File: src/rtl/merge_fill_arbiter.sv
// merge_fill_arbiter: schedules BURST-word refills of the two input FIFOs of a
// two-way merger from a single shared memory read port. In-flight words are
// tracked per side so neither FIFO is over-committed, and the emptier FIFO is
// preferred so the merger rarely stalls on an empty input.
module merge_fill_arbiter #(
    parameter int DEPTH   = 16,
    parameter int CNT_W   = 5,
    parameter int BURST   = 4,
    parameter int MAX_OUT = 4
) (
    input  logic             i_clk,
    input  logic             i_rst,
    input  logic [CNT_W-1:0] i_a_count,
    input  logic [CNT_W-1:0] i_b_count,
    input  logic             i_a_src_done,
    input  logic             i_b_src_done,
    output logic             o_req_valid,
    output logic             o_req_sel,
    input  logic             i_req_ready,
    input  logic             i_rsp_valid,
    input  logic             i_rsp_sel,
    output logic             o_done,
    output logic             o_err
);

    // Fill arithmetic is two bits wider than CNT_W so count + infl + BURST never wraps.
    localparam int FW = CNT_W + 2;
    localparam int OW = $clog2(MAX_OUT + 1);
    localparam int BW = (BURST > 1) ? $clog2(BURST) : 1;

    typedef enum logic [1:0] {
        ST_IDLE = 2'd0,
        ST_REQ  = 2'd1,
        ST_DONE = 2'd2
    } state_t;

    state_t           state_r;
    logic [CNT_W-1:0] infl_a_r;
    logic [CNT_W-1:0] infl_b_r;
    logic [OW-1:0]    outst_r;
    logic [BW-1:0]    beat_a_r;
    logic [BW-1:0]    beat_b_r;
    logic             last_grant_r;

    logic [FW-1:0]    fill_a_s;
    logic [FW-1:0]    fill_b_s;
    logic             elig_a_s;
    logic             elig_b_s;
    logic             pick_b_s;
    logic             done_cond_s;

    logic             accept_s;
    logic             beat_a_s;
    logic             beat_b_s;
    logic             bad_beat_s;
    logic             cmp_a_s;
    logic             cmp_b_s;
    logic [CNT_W-1:0] infl_a_nxt_s;
    logic [CNT_W-1:0] infl_b_nxt_s;
    logic [BW-1:0]    beat_a_nxt_s;
    logic [BW-1:0]    beat_b_nxt_s;
    logic [OW-1:0]    outst_nxt_s;

    // Per-side fill level and eligibility for a new burst.
    always_comb begin
        fill_a_s = FW'(i_a_count) + FW'(infl_a_r);
        fill_b_s = FW'(i_b_count) + FW'(infl_b_r);
        elig_a_s = ~i_a_src_done && ((fill_a_s + FW'(BURST)) <= FW'(DEPTH))
                   && (outst_r < OW'(MAX_OUT));
        elig_b_s = ~i_b_src_done && ((fill_b_s + FW'(BURST)) <= FW'(DEPTH))
                   && (outst_r < OW'(MAX_OUT));
        done_cond_s = i_a_src_done && i_b_src_done && (outst_r == {OW{1'b0}});
    end

    // Side selection: lone eligible side, else emptier side, else alternate on a tie.
    always_comb begin
        pick_b_s = 1'b0;
        if (elig_a_s && elig_b_s) begin
            if (fill_b_s < fill_a_s) begin
                pick_b_s = 1'b1;
            end else if (fill_a_s < fill_b_s) begin
                pick_b_s = 1'b0;
            end else begin
                pick_b_s = ~last_grant_r;
            end
        end else if (elig_b_s) begin
            pick_b_s = 1'b1;
        end else begin
            pick_b_s = 1'b0;
        end
    end

    // Request acceptance and response beat classification.
    always_comb begin
        accept_s   = (state_r == ST_REQ) && i_req_ready;
        beat_a_s   = i_rsp_valid && ~i_rsp_sel && (infl_a_r != {CNT_W{1'b0}});
        beat_b_s   = i_rsp_valid &&  i_rsp_sel && (infl_b_r != {CNT_W{1'b0}});
        bad_beat_s = i_rsp_valid && ~beat_a_s && ~beat_b_s;
    end

    // Beat counters per side; a wrap marks a completed burst.
    always_comb begin
        beat_a_nxt_s = beat_a_r;
        cmp_a_s      = 1'b0;
        if (beat_a_s) begin
            if (beat_a_r == BW'(BURST - 1)) begin
                beat_a_nxt_s = {BW{1'b0}};
                cmp_a_s      = 1'b1;
            end else begin
                beat_a_nxt_s = beat_a_r + BW'(1);
            end
        end else begin
            beat_a_nxt_s = beat_a_r;
        end
        beat_b_nxt_s = beat_b_r;
        cmp_b_s      = 1'b0;
        if (beat_b_s) begin
            if (beat_b_r == BW'(BURST - 1)) begin
                beat_b_nxt_s = {BW{1'b0}};
                cmp_b_s      = 1'b1;
            end else begin
                beat_b_nxt_s = beat_b_r + BW'(1);
            end
        end else begin
            beat_b_nxt_s = beat_b_r;
        end
    end

    // Next in-flight and outstanding counts, combining grant and response deltas.
    always_comb begin
        infl_a_nxt_s = infl_a_r
                       + ((accept_s && ~o_req_sel) ? CNT_W'(BURST) : {CNT_W{1'b0}})
                       - (beat_a_s ? CNT_W'(1) : {CNT_W{1'b0}});
        infl_b_nxt_s = infl_b_r
                       + ((accept_s && o_req_sel) ? CNT_W'(BURST) : {CNT_W{1'b0}})
                       - (beat_b_s ? CNT_W'(1) : {CNT_W{1'b0}});
        outst_nxt_s  = outst_r
                       + (accept_s ? OW'(1) : {OW{1'b0}})
                       - (cmp_a_s ? OW'(1) : {OW{1'b0}})
                       - (cmp_b_s ? OW'(1) : {OW{1'b0}});
    end

    // Control FSM plus all tracking state, updated together from pre-edge values.
    always_ff @(posedge i_clk) begin
        if (i_rst) begin
            state_r      <= ST_IDLE;
            o_req_valid  <= 1'b0;
            o_req_sel    <= 1'b0;
            o_done       <= 1'b0;
            o_err        <= 1'b0;
            infl_a_r     <= {CNT_W{1'b0}};
            infl_b_r     <= {CNT_W{1'b0}};
            outst_r      <= {OW{1'b0}};
            beat_a_r     <= {BW{1'b0}};
            beat_b_r     <= {BW{1'b0}};
            last_grant_r <= 1'b1;
        end else begin
            infl_a_r <= infl_a_nxt_s;
            infl_b_r <= infl_b_nxt_s;
            outst_r  <= outst_nxt_s;
            beat_a_r <= beat_a_nxt_s;
            beat_b_r <= beat_b_nxt_s;
            if (bad_beat_s) begin
                o_err <= 1'b1;
            end
            case (state_r)
                ST_IDLE: begin
                    if (done_cond_s) begin
                        state_r     <= ST_DONE;
                        o_done      <= 1'b1;
                        o_req_valid <= 1'b0;
                    end else if (elig_a_s || elig_b_s) begin
                        state_r     <= ST_REQ;
                        o_req_valid <= 1'b1;
                        o_req_sel   <= pick_b_s;
                    end
                end
                ST_REQ: begin
                    // Held stable until accepted; src_done changes do not cancel it.
                    if (i_req_ready) begin
                        state_r      <= ST_IDLE;
                        o_req_valid  <= 1'b0;
                        last_grant_r <= o_req_sel;
                    end
                end
                ST_DONE: begin
                    o_done      <= 1'b1;
                    o_req_valid <= 1'b0;
                end
                default: begin
                    state_r     <= ST_IDLE;
                    o_req_valid <= 1'b0;
                end
            endcase
        end
    end

endmodule

File: config.mk
export PLATFORM = ihp-sg13g2
export DESIGN_NAME = merge_fill_arbiter
export DESIGN_NICKNAME = d
export VERILOG_FILES = /design/src/rtl/merge_fill_arbiter.sv
export SDC_FILE = /design/constraint.sdc
export NUM_CORES = 1
export LEC_CHECK = 0
export ABC_AREA = 0
export BUFFER_PORTS_ARGS = -buffer_cell sg13g2_buf_2
export CAP_MARGIN = 15
export CORE_ASPECT_RATIO = 0.75
export CORE_MARGIN = 20
export CORE_UTILIZATION = 55
export DETAILED_ROUTE_END_ITERATION = 10
export PLACE_DENSITY = 0.84
export SLEW_MARGIN = 10
export SYNTH_ARGS = -nofsm -noshare
export SYNTH_HDL_FRONTEND = slang
export SYNTH_SLANG_ARGS = --single-unit
File: constraint.sdc
create_clock -name i_clk -period 3.4 [get_ports i_clk]
set_input_delay 0.17 -clock i_clk [delete_from_list [all_inputs] [get_ports i_clk]]
set_output_delay 0.17 -clock i_clk [all_outputs]
set_load 0.05 [all_outputs]
==> run metrics, run 1 <==
status=finished, final reports clean; Tapcells=0; GR Util All Layers=0.0544; port buffer count=20; core area=between 5000 and 6000 um2; Slew HR=0.869; io pins=21; endpoints failing setup=0; routability congestion estimate=0.492; Worst Tran Pin Value=between 0.3 and 0.4 ns; Worst-path clk slew=around 0.040 ns; max-fanout violation count=0; Pint=around 0.73 mW; initial antenna violation count=0; # diodes=0; Ys Warns=1; clk_skew=~0.0046 ns; RSZ-0062 raised after global routing=no; CTS buffer count=5; CP Capture Type=register; hold_ws=between 0.1 and 0.15 ns; Setup CP Type=register to register; crit-path cells=xor2_1, o21ai_1, a221oi_1, a21oi_1, nor4_2, or2_1, a221oi_1; htree depth=2; drt initial violations=between 60 and 70; vias in the first global route=around 1500; Synth Register Bits=24; CP arrival=between 1.5 and 2 ns; Layout fillers=between 200 and 300; first-pass GRT wire length=8170 um; peak supply drop=between 1500 and 2000 uV; Hold Path Class=input pin to register; clock sinks=24; Max-Cap Viols=0; slowest cell delay on critical path=about 0.29 ns; f_max=665 MHz; final hold vios=0; PwrDens=~320 nW/um2; Lkg Pwr=between 100 and 150 nW; CP max FO=8; Placement Rows=16; postcts setup bufs=0; average wire per standard cell=19.1 um; Die Y=105 um; Seq pwr share=0.502; CTS max path bufs=2; routed via count=approximately 1500; Net Switching=approximately 0.36 mW; combinational power share=0.393; crit path buf inv count=0; Synth Instances=~220; Tmin final=between 1.5 and 2 ns; CTS tree=built; Vias/cell=5.67; fin crit share=0.442; critical path startpoint category=register; setup TNS=0 ns; cell area after synthesis=around 3100 um2; Area growth syn-to-layout=11.8%; largest net degree at the start of global routing=9; share of layout cells above drive strength 1=0.106; Worst Path Required=around 3.5 ns; Starting Density=0.594; final wirelength=between 5000 and 6000 um; number of detailed-route iterations in the first pass=4; DRC=0; HPWL Detailed=a little over 4000 um; CTS resizes=0; Switching Fraction=0.328; Nets=~280; total grt overflow=0; Unique masters post-synth=30; clock network fraction of total power=0.105; pins over their slew limit=0; ys flop type=dfrbpq_1; root buffer cell=buf_4; slowest cell on the critical path=a221oi_1; Final ANT Viol Nets=0; die area=~13000 um2; Die Wd=around 130 um; most frequent CP cell=a221oi_1; largest delay contributor family on the critical path=compound AO/OA/AOI/OAI gates; Synth Area per Inst=approximately 14 um2; Hold Buf Count CTS=0; clock latency on the worst-skew pair=around 0.2 ns; sequential fraction of the synthesis area=0.379
-- sequential cells by signal (all words and copies together) (netlist names) --
name and flops:
infl_a_r 5, o_err 1, infl_b_r 5, outst_r 3, beat_b_r 2, beat_a_r 2, o_done 1, o_req_sel 1
o_req_valid 1, last_grant_r 1, state_r 2
-- path summary, 6_finish.rpt --
path	start	endpoint	slack (ns)	depth (start not counted)
max	infl_b_r[2]$_SDFF_PP0_	o_req_valid$_SDFFE_PP0P_	1.90	7
min	i_rst	infl_a_r[1]$_SDFF_PP0_	0.14	2
max reg2reg	infl_b_r[2]$_SDFF_PP0_	o_req_valid$_SDFFE_PP0P_	1.90	7
min reg2reg	o_err$_SDFFE_PP0P_	o_err$_SDFFE_PP0P_	0.29	2
-- routing by layer --
layer   GRT usage  vias to the layer above  share of wire  wire, um
Metal1          -                      829              -         -
Metal2      0.130                      647           0.52      2590
Metal3     0.0921                       16           0.47      2360
Metal4          0                        0          0.013        66
Metal5          0                        -              0         0
-- logic make-up after synthesis --
logic type / synth area share
buffers and inverters: 0.0438
AO/OA/AOI/OAI: 0.153
flip-flops: 0.379
AND/OR/NAND/NOR: 0.276
XOR/XNOR: 0.140
multiplexers: 0.00584
other: 0.00234
-- cell usage after synthesis (3+ instances only) --
library cell,count,share of area
a21o_1,3,0.012
a21oi_1,19,0.056
a221oi_1,7,0.033
a22oi_1,4,0.014
and3_1,3,0.012
buf_2,4,0.012
dfrbpq_1,24,0.38
inv_1,7,0.012
nand2_1,21,0.049
nand2b_1,8,0.023
nand3_1,6,0.018
nor2_1,33,0.077
nor2b_1,6,0.018
nor3_1,5,0.015
nor4_1,4,0.014
o21ai_1,13,0.038
or2_1,5,0.015
xnor2_1,21,0.098
xor2_1,9,0.042
-- layout make-up --
type	count	area, um2	share of cell area
multi-input cells	177	1790	0.514
flip-flops and latches	24	1180	0.339
clock buffers	5	72.6	0.0209
inverters	7	38.1	0.0110
tie cells	24	174	0.0502
repair buffers	26	225	0.0648
-- layout by cell type (no fill, tap or decap), types with 5 or more instances in the layout --
cell,Yosys,layout
buf_1,2,6
nor2b_1,6,6
o21ai_1,13,13
nand2_1,21,21
nand3_1,6,6
buf_2,4,20
or2_1,5,5
nor3_1,5,5
tiehi,1,24
a221oi_1,7,7
nor2_1,33,33
dfrbpq_1,24,24
xnor2_1,21,21
buf_4,0,5
xor2_1,9,9
a21oi_1,19,19
nand2b_1,8,8
inv_1,7,7
-- stage by stage --
| step | power (mW) | instances | utilization | worst slack, ns | cell area, um2 |
|---|---|---|---|---|---|
| after floorplan | 0.915 | 240 | - | 2.14 | 3270 |
| after global placement | 0.969 | 258 | 0.650 | 1.95 | 3400 |
| after detailed placement | 0.979 | 258 | 0.650 | 1.89 | 3400 |
| after CTS | 1.09 | 263 | 0.664 | 1.87 | 3470 |
| after global routing | 1.17 | 263 | 0.664 | 1.68 | 3470 |
| final | 1.09 | 263 | 0.664 | 1.90 | 3470 |
-- power by group through the flow --
stage / sequential [mW] / combinational [mW] / clock (mW)
finish: 0.550 / 0.430 / 0.115
floorplan: 0.547 / 0.368 / 0
CTS: 0.549 / 0.429 / 0.117
global route: 0.557 / 0.476 / 0.131
global placement: 0.551 / 0.418 / 0
detailed placement: 0.554 / 0.425 / 0
-- worst register-to-register path: cells and delay by family, from the launching register on --
kind | cells | stage delay, ns
AOI/OAI and AO/OA | 4 | 0.60
DFF | 1 | 0.27
xor gates and xnor gates | 1 | 0.27
and+or+nand+nor | 2 | 0.25
No activity file was read; power rests on OpenSTA's default activity.
==> run 2, diff against run 1 <==
--- a/config.mk
+++ b/config.mk
@@ -10,7 +10,7 @@
 export CAP_MARGIN = 15
 export CORE_ASPECT_RATIO = 0.75
 export CORE_MARGIN = 20
-export CORE_UTILIZATION = 55
+export CORE_UTILIZATION = 53
 export DETAILED_ROUTE_END_ITERATION = 10
 export PLACE_DENSITY = 0.84
 export SLEW_MARGIN = 10
==> constraint.sdc (replaced) <==
create_clock -name i_clk -period 1.2 [get_ports i_clk]
set_input_delay 0.06 -clock i_clk [delete_from_list [all_inputs] [get_ports i_clk]]
set_output_delay 0.06 -clock i_clk [all_outputs]
set_load 0.05 [all_outputs]
==> run 2 against run 1 <==
Against the previous run: the flow now finishes with violations (setup timing); setup slack worse by 2.1 ns; clock-buffer cell count stayed put; final cell count is 16% higher; highest routed layer unchanged; critical path depth is 1 higher; sequential power grew to 2.8 times the previous value; sequential cell count stayed put.
==> run metrics, run 2 (synthesis gave the netlist of run 1 again) <==
port buffer count=20 (unchanged); largest net degree at the start of global routing=9 (unchanged); initial antenna violation count=0 (unchanged); Nets=324 (was 282); fin crit share=1.15 (was 0.442); clock network fraction of total power=0.095 (was 0.105); WL Metal4=245 um (was 66 um); final wirelength=5950 um (was 5020 um); # diodes=0 (unchanged); f_max=724 MHz (was 665 MHz); Die Y=106 um (was 105 um); die area=13600 um2 (was 13300 um2); share of layout cells above drive strength 1=0.170 (was 0.106); vias in the first global route=1776 (was 1473); critical path startpoint category=register (unchanged); Pint=2.30 mW (was 0.735 mW); Tmin final=1.38 ns (was 1.50 ns); Net Switching=1.16 mW (was 0.359 mW); combinational power share=0.463 (was 0.393); Die Wd=128 um (was 127 um); clock latency on the worst-skew pair=0.19 ns (was 0.20 ns); drt initial violations=189 (was 65); total grt overflow=0 (unchanged); pins over their slew limit=0 (unchanged); Placement Rows=16 (unchanged); Slew HR=0.913 (was 0.869); failing checks=setup timing; Hold Path Class=input pin to register (unchanged); root buffer cell=buf_4 (unchanged); CTS max path bufs=2 (unchanged); Top Registers=infl_a_r (5), infl_b_r (5), outst_r (3) (unchanged); Max-Cap Viols=0 (unchanged); first-pass GRT wire length=9600 um (was 8170 um); routability congestion estimate=0.478 (was 0.492); Switching Fraction=0.336 (was 0.328); commonest cells after routing, fill and taps aside=buf_1 (41), nor2_1 (29), tiehi (24), buf_2 (24), xnor2_1 (21) (was nor2_1 (33), dfrbpq_1 (24), tiehi (24)); PwrDens=889 nW/um2 (was 315 nW/um2); Post-Layout Cell Count=305 (was 263); number of detailed-route iterations in the first pass=4 (unchanged); GR Util All Layers=0.0616 (was 0.0544); fin area=3900 um2 (was 3470 um2); CTS buffer count=5 (unchanged); CTS tree=built (unchanged); Layout fillers=250 (was 280); core area=5310 um2 (was 5230 um2); final hold vios=0 (unchanged); CP max FO=3 (was 8); final setup margin=-0.181 ns (was 1.90 ns); clock sinks=24 (unchanged); Area growth syn-to-layout=25.5% (was 11.8%); RSZ-0062 raised after global routing=yes (was no); crit-path cells=xor2_1, buf_1, a21oi_1, a221oi_1, a21oi_1, nor4_2, or2_1, a221oi_1 (was xor2_1, o21ai_1, a221oi_1, a21oi_1, nor4_2, or2_1, a221oi_1); max-fanout violation count=0 (unchanged); routed via count=1739 (was 1492); Metal3 WL post-DR=2630 um (was 2360 um); Seq pwr share=0.442 (was 0.502); DRC=0 (unchanged); endpoints failing setup=3 (was 0); Worst Tran Pin Value=0.218 ns (was 0.329 ns); most common cell after layout, fill and taps aside=buf_1 (was nor2_1); status=complete, but fails checks (was finished, final reports clean); clk_skew=0.00418 ns (was 0.00460 ns); DP Area=3630 um2 (was 3400 um2); Post-Place Setup Slack=-0.0678 ns (was 1.89 ns); average wire per standard cell=19.5 um (was 19.1 um); Worst Path Required=1.27 ns (was 3.47 ns); hold_ws=0.0203 ns (was 0.135 ns); Top Layer Used=Metal4 (unchanged); peak supply drop=14600 uV (was 1990 uV); io pins=21 (unchanged); Lkg Pwr=109 nW (was 121 nW); Tapcells=0 (unchanged); Worst-path clk slew=0.05 ns (was 0.04 ns); Vias/cell=5.70 (was 5.67); Metal2 wire length=3070 um (was 2590 um); setup TNS=-0.379 ns (was 0 ns); Final ANT Viol Nets=0 (unchanged); CP arrival=1.45 ns (was 1.57 ns); Starting Density=0.584 (was 0.594); CP Capture Type=register (unchanged); slowest cell on the critical path=dfrbpq_1 (was a221oi_1); htree depth=2 (unchanged); dpl cells=290 (was 258); Setup CP Type=register to register (unchanged); HPWL Detailed=4620 um (was 4140 um); slowest cell delay on critical path=0.21 ns (was 0.29 ns)
run 2: changes by cell type in the layout (fill, tap and decap cells not counted), moves of 4 or more:
cell / delta
a21oi_1: -6
buf_2: +4
nor2_1: -4
buf_1: +35
a21oi_2: +6
nor2_2: +4
dfrbpq_2: +4
dfrbpq_1: -4
run 2: path summary, 6_finish.rpt:
kind                           from                        to  slack, ns  cells after the start
max          infl_a_r[2]$_SDFF_PP0_  o_req_valid$_SDFFE_PP0P_      -0.18                      8
min                           i_rst    infl_a_r[2]$_SDFF_PP0_       0.02                      2
max reg2reg  infl_a_r[2]$_SDFF_PP0_  o_req_valid$_SDFFE_PP0P_      -0.18                      8
min reg2reg      o_err$_SDFFE_PP0P_        o_err$_SDFFE_PP0P_       0.28                      2
run 2: power groups by stage:
stage                     clock network [mW]  logic, mW  registers (mW)
final                                  0.328       1.60            1.53
after global placement                     0       1.36            1.52
after CTS                              0.337       1.49            1.52
after detailed placement                   0       1.40            1.52
after global routing                   0.370       1.76            1.55
after floorplan                            0       1.04            1.55
run 2: final cells by class:
type / count / area (um2) / area share
Sequential cell: 24 / 1180 / 0.304
Multi-Input combinational cell: 177 / 1850 / 0.475
Tie cell: 24 / 174 / 0.0447
Clock buffer: 5 / 72.6 / 0.0186
Timing Repair Buffer: 68 / 577 / 0.148
Inverter: 7 / 38.1 / 0.00978
run 2: critical path: cells and delay by family, from the launching register on:
family                 cells  cell delay [ns]
buffers and inverters      1             0.14
AND/OR/NAND/NOR            2             0.30
AO/OA/AOI/OAI              4             0.45
XOR/XNOR                   1             0.15
flip-flops                 1             0.21
run 2: repair_timing:
action / in CTS / in global routing
hold buffers: 0 / 0
setup endpoints to repair: 9 / 11
gates resized for setup: 13 / 11
setup buffers: 3 / 7
pin swaps: 8 / 10
run 2: stage by stage:
| stage | power, mW | util |
|---|---|---|
| detailed placement | 2.92 | 0.684 |
| CTS | 3.35 | 0.714 |
| floorplan | 2.59 | - |
| global placement | 2.88 | 0.684 |
| finish | 3.46 | 0.733 |
| global route | 3.68 | 0.733 |
run 2: layer usage:
| metal | track usage | vias up |
|---|---|---|
| Metal1 | - | 915 |
| Metal2 | 0.152 | 772 |
| Metal3 | 0.101 | 52 |
| Metal4 | 0 | 0 |
| Metal5 | 0 | - |
==> run 3, diff against run 2 <==
--- a/config.mk
+++ b/config.mk
@@ -6,13 +6,13 @@
 export NUM_CORES = 1
 export LEC_CHECK = 0
 export ABC_AREA = 0
-export BUFFER_PORTS_ARGS = -buffer_cell sg13g2_buf_2
 export CAP_MARGIN = 15
 export CORE_ASPECT_RATIO = 0.75
 export CORE_MARGIN = 20
-export CORE_UTILIZATION = 53
+export CORE_UTILIZATION = 55
 export DETAILED_ROUTE_END_ITERATION = 10
-export PLACE_DENSITY = 0.84
+export DONT_BUFFER_PORTS = 1
+export PLACE_DENSITY = 0.82
 export SLEW_MARGIN = 10
 export SYNTH_ARGS = -nofsm -noshare
 export SYNTH_HDL_FRONTEND = slang
==> run 3 against run 2 <==
Against the previous run: first-iteration DRC count shrank 5.3%; clock power about the same; register-to-register slack better by 0.04 ns; the run ends with hold timing, setup timing unresolved; global-route usage grew 0.51 points; core utilization shrank 2.2 points; non-clock buffer count is 24 lower.
==> run metrics, run 3 (synthesis gave the netlist of run 1 again) <==
status=complete, but fails checks (unchanged); failing checks=hold timing, setup timing (was setup timing); Nets=300 (was 324); largest delay contributor family on the critical path=simple AND/OR/NAND/NOR gates (was compound AO/OA/AOI/OAI gates); crit-path cells=xor2_1, nand2b_1, a221oi_1, buf_2, a21oi_2, nor4_2, or2_1, a221oi_1 (was xor2_1, buf_1, a21oi_1, a221oi_1, a21oi_1, nor4_2, or2_1, a221oi_1); crit path buf inv count=1 (unchanged); Reg2Reg Depth=8 (unchanged); Net Switching=1.18 mW (was 1.16 mW); final hold vios=22 (was 0); CP Capture Type=register (unchanged); clk_skew=0.00335 ns (was 0.00418 ns); DRC=0 (unchanged); most common cell after layout, fill and taps aside=buf_1 (unchanged); final wirelength=6290 um (was 5950 um); GR Util All Layers=0.0667 (was 0.0616); root buffer cell=buf_4 (unchanged); Top Registers=infl_a_r (5), infl_b_r (5), outst_r (3) (unchanged); routability congestion estimate=0.478 (unchanged); first-pass GRT wire length=9940 um (was 9600 um); WL Metal4=375 um (was 245 um); RSZ-0062 raised after global routing=yes (unchanged); CP max FO=4 (was 3); pins over their slew limit=0 (unchanged); CP arrival=1.41 ns (was 1.45 ns); multi-input logic area=1900 um2 (was 1850 um2); Metal2 wire length=3220 um (was 3070 um); hold path startpoint=i_rst (unchanged); io pins=21 (unchanged); Placement Rows=16 (unchanged); slowest cell delay on critical path=0.20 ns (was 0.21 ns); slowest cell on the critical path=dfrbpq_2 (was dfrbpq_1); routed via count=1670 (was 1739); post-layout util=0.711 (was 0.733); critical path startpoint category=register (unchanged); hold path endpoint=infl_a_r[1]$_SDFF_PP0_ (was infl_a_r[2]$_SDFF_PP0_); R2R Setup Slk=-0.14 ns (was -0.18 ns); Switching Fraction=0.344 (was 0.336); DP Area=3420 um2 (was 3630 um2); Tapcells=0 (unchanged); hold_ws=-0.0800 ns (was 0.0203 ns); peak supply drop=11100 uV (was 14600 uV); Final ANT Viol Nets=0 (unchanged); RR Startpoint=infl_b_r[2]$_SDFF_PP0_ (was infl_a_r[2]$_SDFF_PP0_); Worst-path clk slew=0.05 ns (about the same); average wire per standard cell=22.4 um (was 19.5 um); HPWL Detailed=4430 um (was 4620 um); vias in the first global route=1588 (was 1776); largest net degree at the start of global routing=27 (was 9); total grt overflow=0 (unchanged); hold-critical path depth=1 (was 2); fin area=3720 um2 (was 3900 um2); dpl cells=265 (was 290); Area growth syn-to-layout=19.8% (was 25.5%); Seq pwr share=0.464 (was 0.442); htree depth=2 (unchanged); most frequent CP cell=a221oi_1; Starting Density=0.594 (was 0.584); final setup margin=-0.145 ns (was -0.181 ns); PwrDens=921 nW/um2 (was 889 nW/um2); Slew HR=0.900 (was 0.913); Max-Cap Viols=0 (unchanged); CTS max path bufs=2 (unchanged); share of layout cells above drive strength 1=0.135 (was 0.170); clock network fraction of total power=0.097 (was 0.095); Post-Layout Cell Count=281 (was 305); Hold Path Class=input pin to register (unchanged); Worst Tran Pin Value=0.252 ns (was 0.218 ns); clock sinks=24 (unchanged); die area=13300 um2 (was 13600 um2); port buffer count=0 (was 20); Tmin final=1.34 ns (was 1.38 ns); Metal3 WL post-DR=2680 um (was 2630 um); commonest cells after routing, fill and taps aside=buf_1 (35), nor2_1 (30), tiehi (24) (was buf_1 (41), nor2_1 (29), tiehi (24), buf_2 (24), xnor2_1 (21)); core area=5230 um2 (was 5310 um2); Setup CP Type=register to register (unchanged); register area=1180 um2 (unchanged); Pint=2.25 mW (was 2.30 mW); fin crit share=1.12 (was 1.15); # diodes=0 (unchanged); Die Wd=127 um (was 128 um); f_max=744 MHz (was 724 MHz); Lkg Pwr=113 nW (was 109 nW); Worst Path Required=1.26 ns (was 1.27 ns); initial antenna violation count=0 (unchanged); CTS buffer count=5 (unchanged); combinational power share=0.439 (was 0.463); drt initial violations=179 (was 189); Vias/cell=5.94 (was 5.70); Die Y=105 um (was 106 um); CTS tree=built (unchanged); clock latency on the worst-skew pair=0.19 ns (about the same); number of detailed-route iterations in the first pass=4 (unchanged); r2r endpoint=o_req_valid$_SDFFE_PP0P_ (unchanged); max-fanout violation count=0 (unchanged); endpoints failing setup=5 (was 3); Layout fillers=247 (was 250); Hold Buf Count CTS=2 (was 0); Top Layer Used=Metal5 (was Metal4)
[run 3: changes by cell type in the layout (fill, tap and decap cells not counted), moves of 2 or more]
| cell | before | now |
|---|---|---|
| buf_8 | 2 | 0 |
| buf_2 | 24 | 6 |
| nor4_1 | 3 | 0 |
| nor4_2 | 2 | 5 |
| buf_1 | 41 | 35 |
[run 3: timing repair]
item	in CTS	in global routing
hold endpoints to repair	23	22
setup buffers	5	6
pin swaps	11	8
gates resized for setup	15	11
endpoints found under the setup margin	9	11
[run 3: metrics by stage]
| step | TNS (ns) | setup WS [ns] | power, mW |
|---|---|---|---|
| after global routing | -1.03 | -0.250 | 3.62 |
| after floorplan | -0.0994 | -0.0439 | 2.59 |
| after CTS | -0.209 | -0.104 | 3.33 |
| after detailed placement | -0.388 | -0.103 | 2.88 |
| after global placement | -0.266 | -0.0916 | 2.83 |
| final | -0.434 | -0.145 | 3.42 |
[run 3: final cells by class]
| cell class | count | area share |
|---|---|---|
| Clock buffer | 5 | 0.0195 |
| Inverter | 7 | 0.0102 |
| Multi-Input combinational cell | 177 | 0.510 |
| Sequential cell | 24 | 0.318 |
| Tie cell | 24 | 0.0469 |
| Timing Repair Buffer | 44 | 0.0952 |
[run 3: worst max path at each step]
stage / from / endpoint / cells after the start
finish: infl_b_r[2]$_SDFF_PP0_ / o_req_valid$_SDFFE_PP0P_ / 8
global route: infl_b_r[2]$_SDFF_PP0_ / o_req_valid$_SDFFE_PP0P_ / 8
CTS: infl_b_r[0]$_SDFF_PP0_ / o_req_valid$_SDFFE_PP0P_ / 8
detailed placement: infl_b_r[2]$_SDFF_PP0_ / o_req_valid$_SDFFE_PP0P_ / 8
global placement: infl_b_r[2]$_SDFF_PP0_ / o_req_valid$_SDFFE_PP0P_ / 8
floorplan: infl_b_r[2]$_SDFF_PP0_ / o_req_valid$_SDFFE_PP0P_ / 8
[run 3: worst reg2reg max path, stage delays in order, from the launching register on]
cell and delay (ns):
dfrbpq_2 0.20, xor2_1 0.17, nand2b_1 0.09, a221oi_1 0.19
buf_2 0.16, a21oi_2 0.08, nor4_2 0.14, or2_1 0.11
a221oi_1 0.06
[run 3: per-layer routing]
metal / GRT usage / vias to the layer above
Metal4: 0.00145 / 3
Metal1: - / 861
Metal2: 0.175 / 744
Metal3: 0.101 / 62
Metal5: 0 / -
[run 3: power groups by stage]
stage	clock network (mW)	registers (mW)	logic, mW
2_1_floorplan	0	1.55	1.04
3_3_place_gp	0	1.57	1.26
3_5_place_dp	0	1.58	1.30
4_1_cts	0.336	1.58	1.42
5_1_grt	0.366	1.61	1.64
6_report	0.331	1.59	1.50
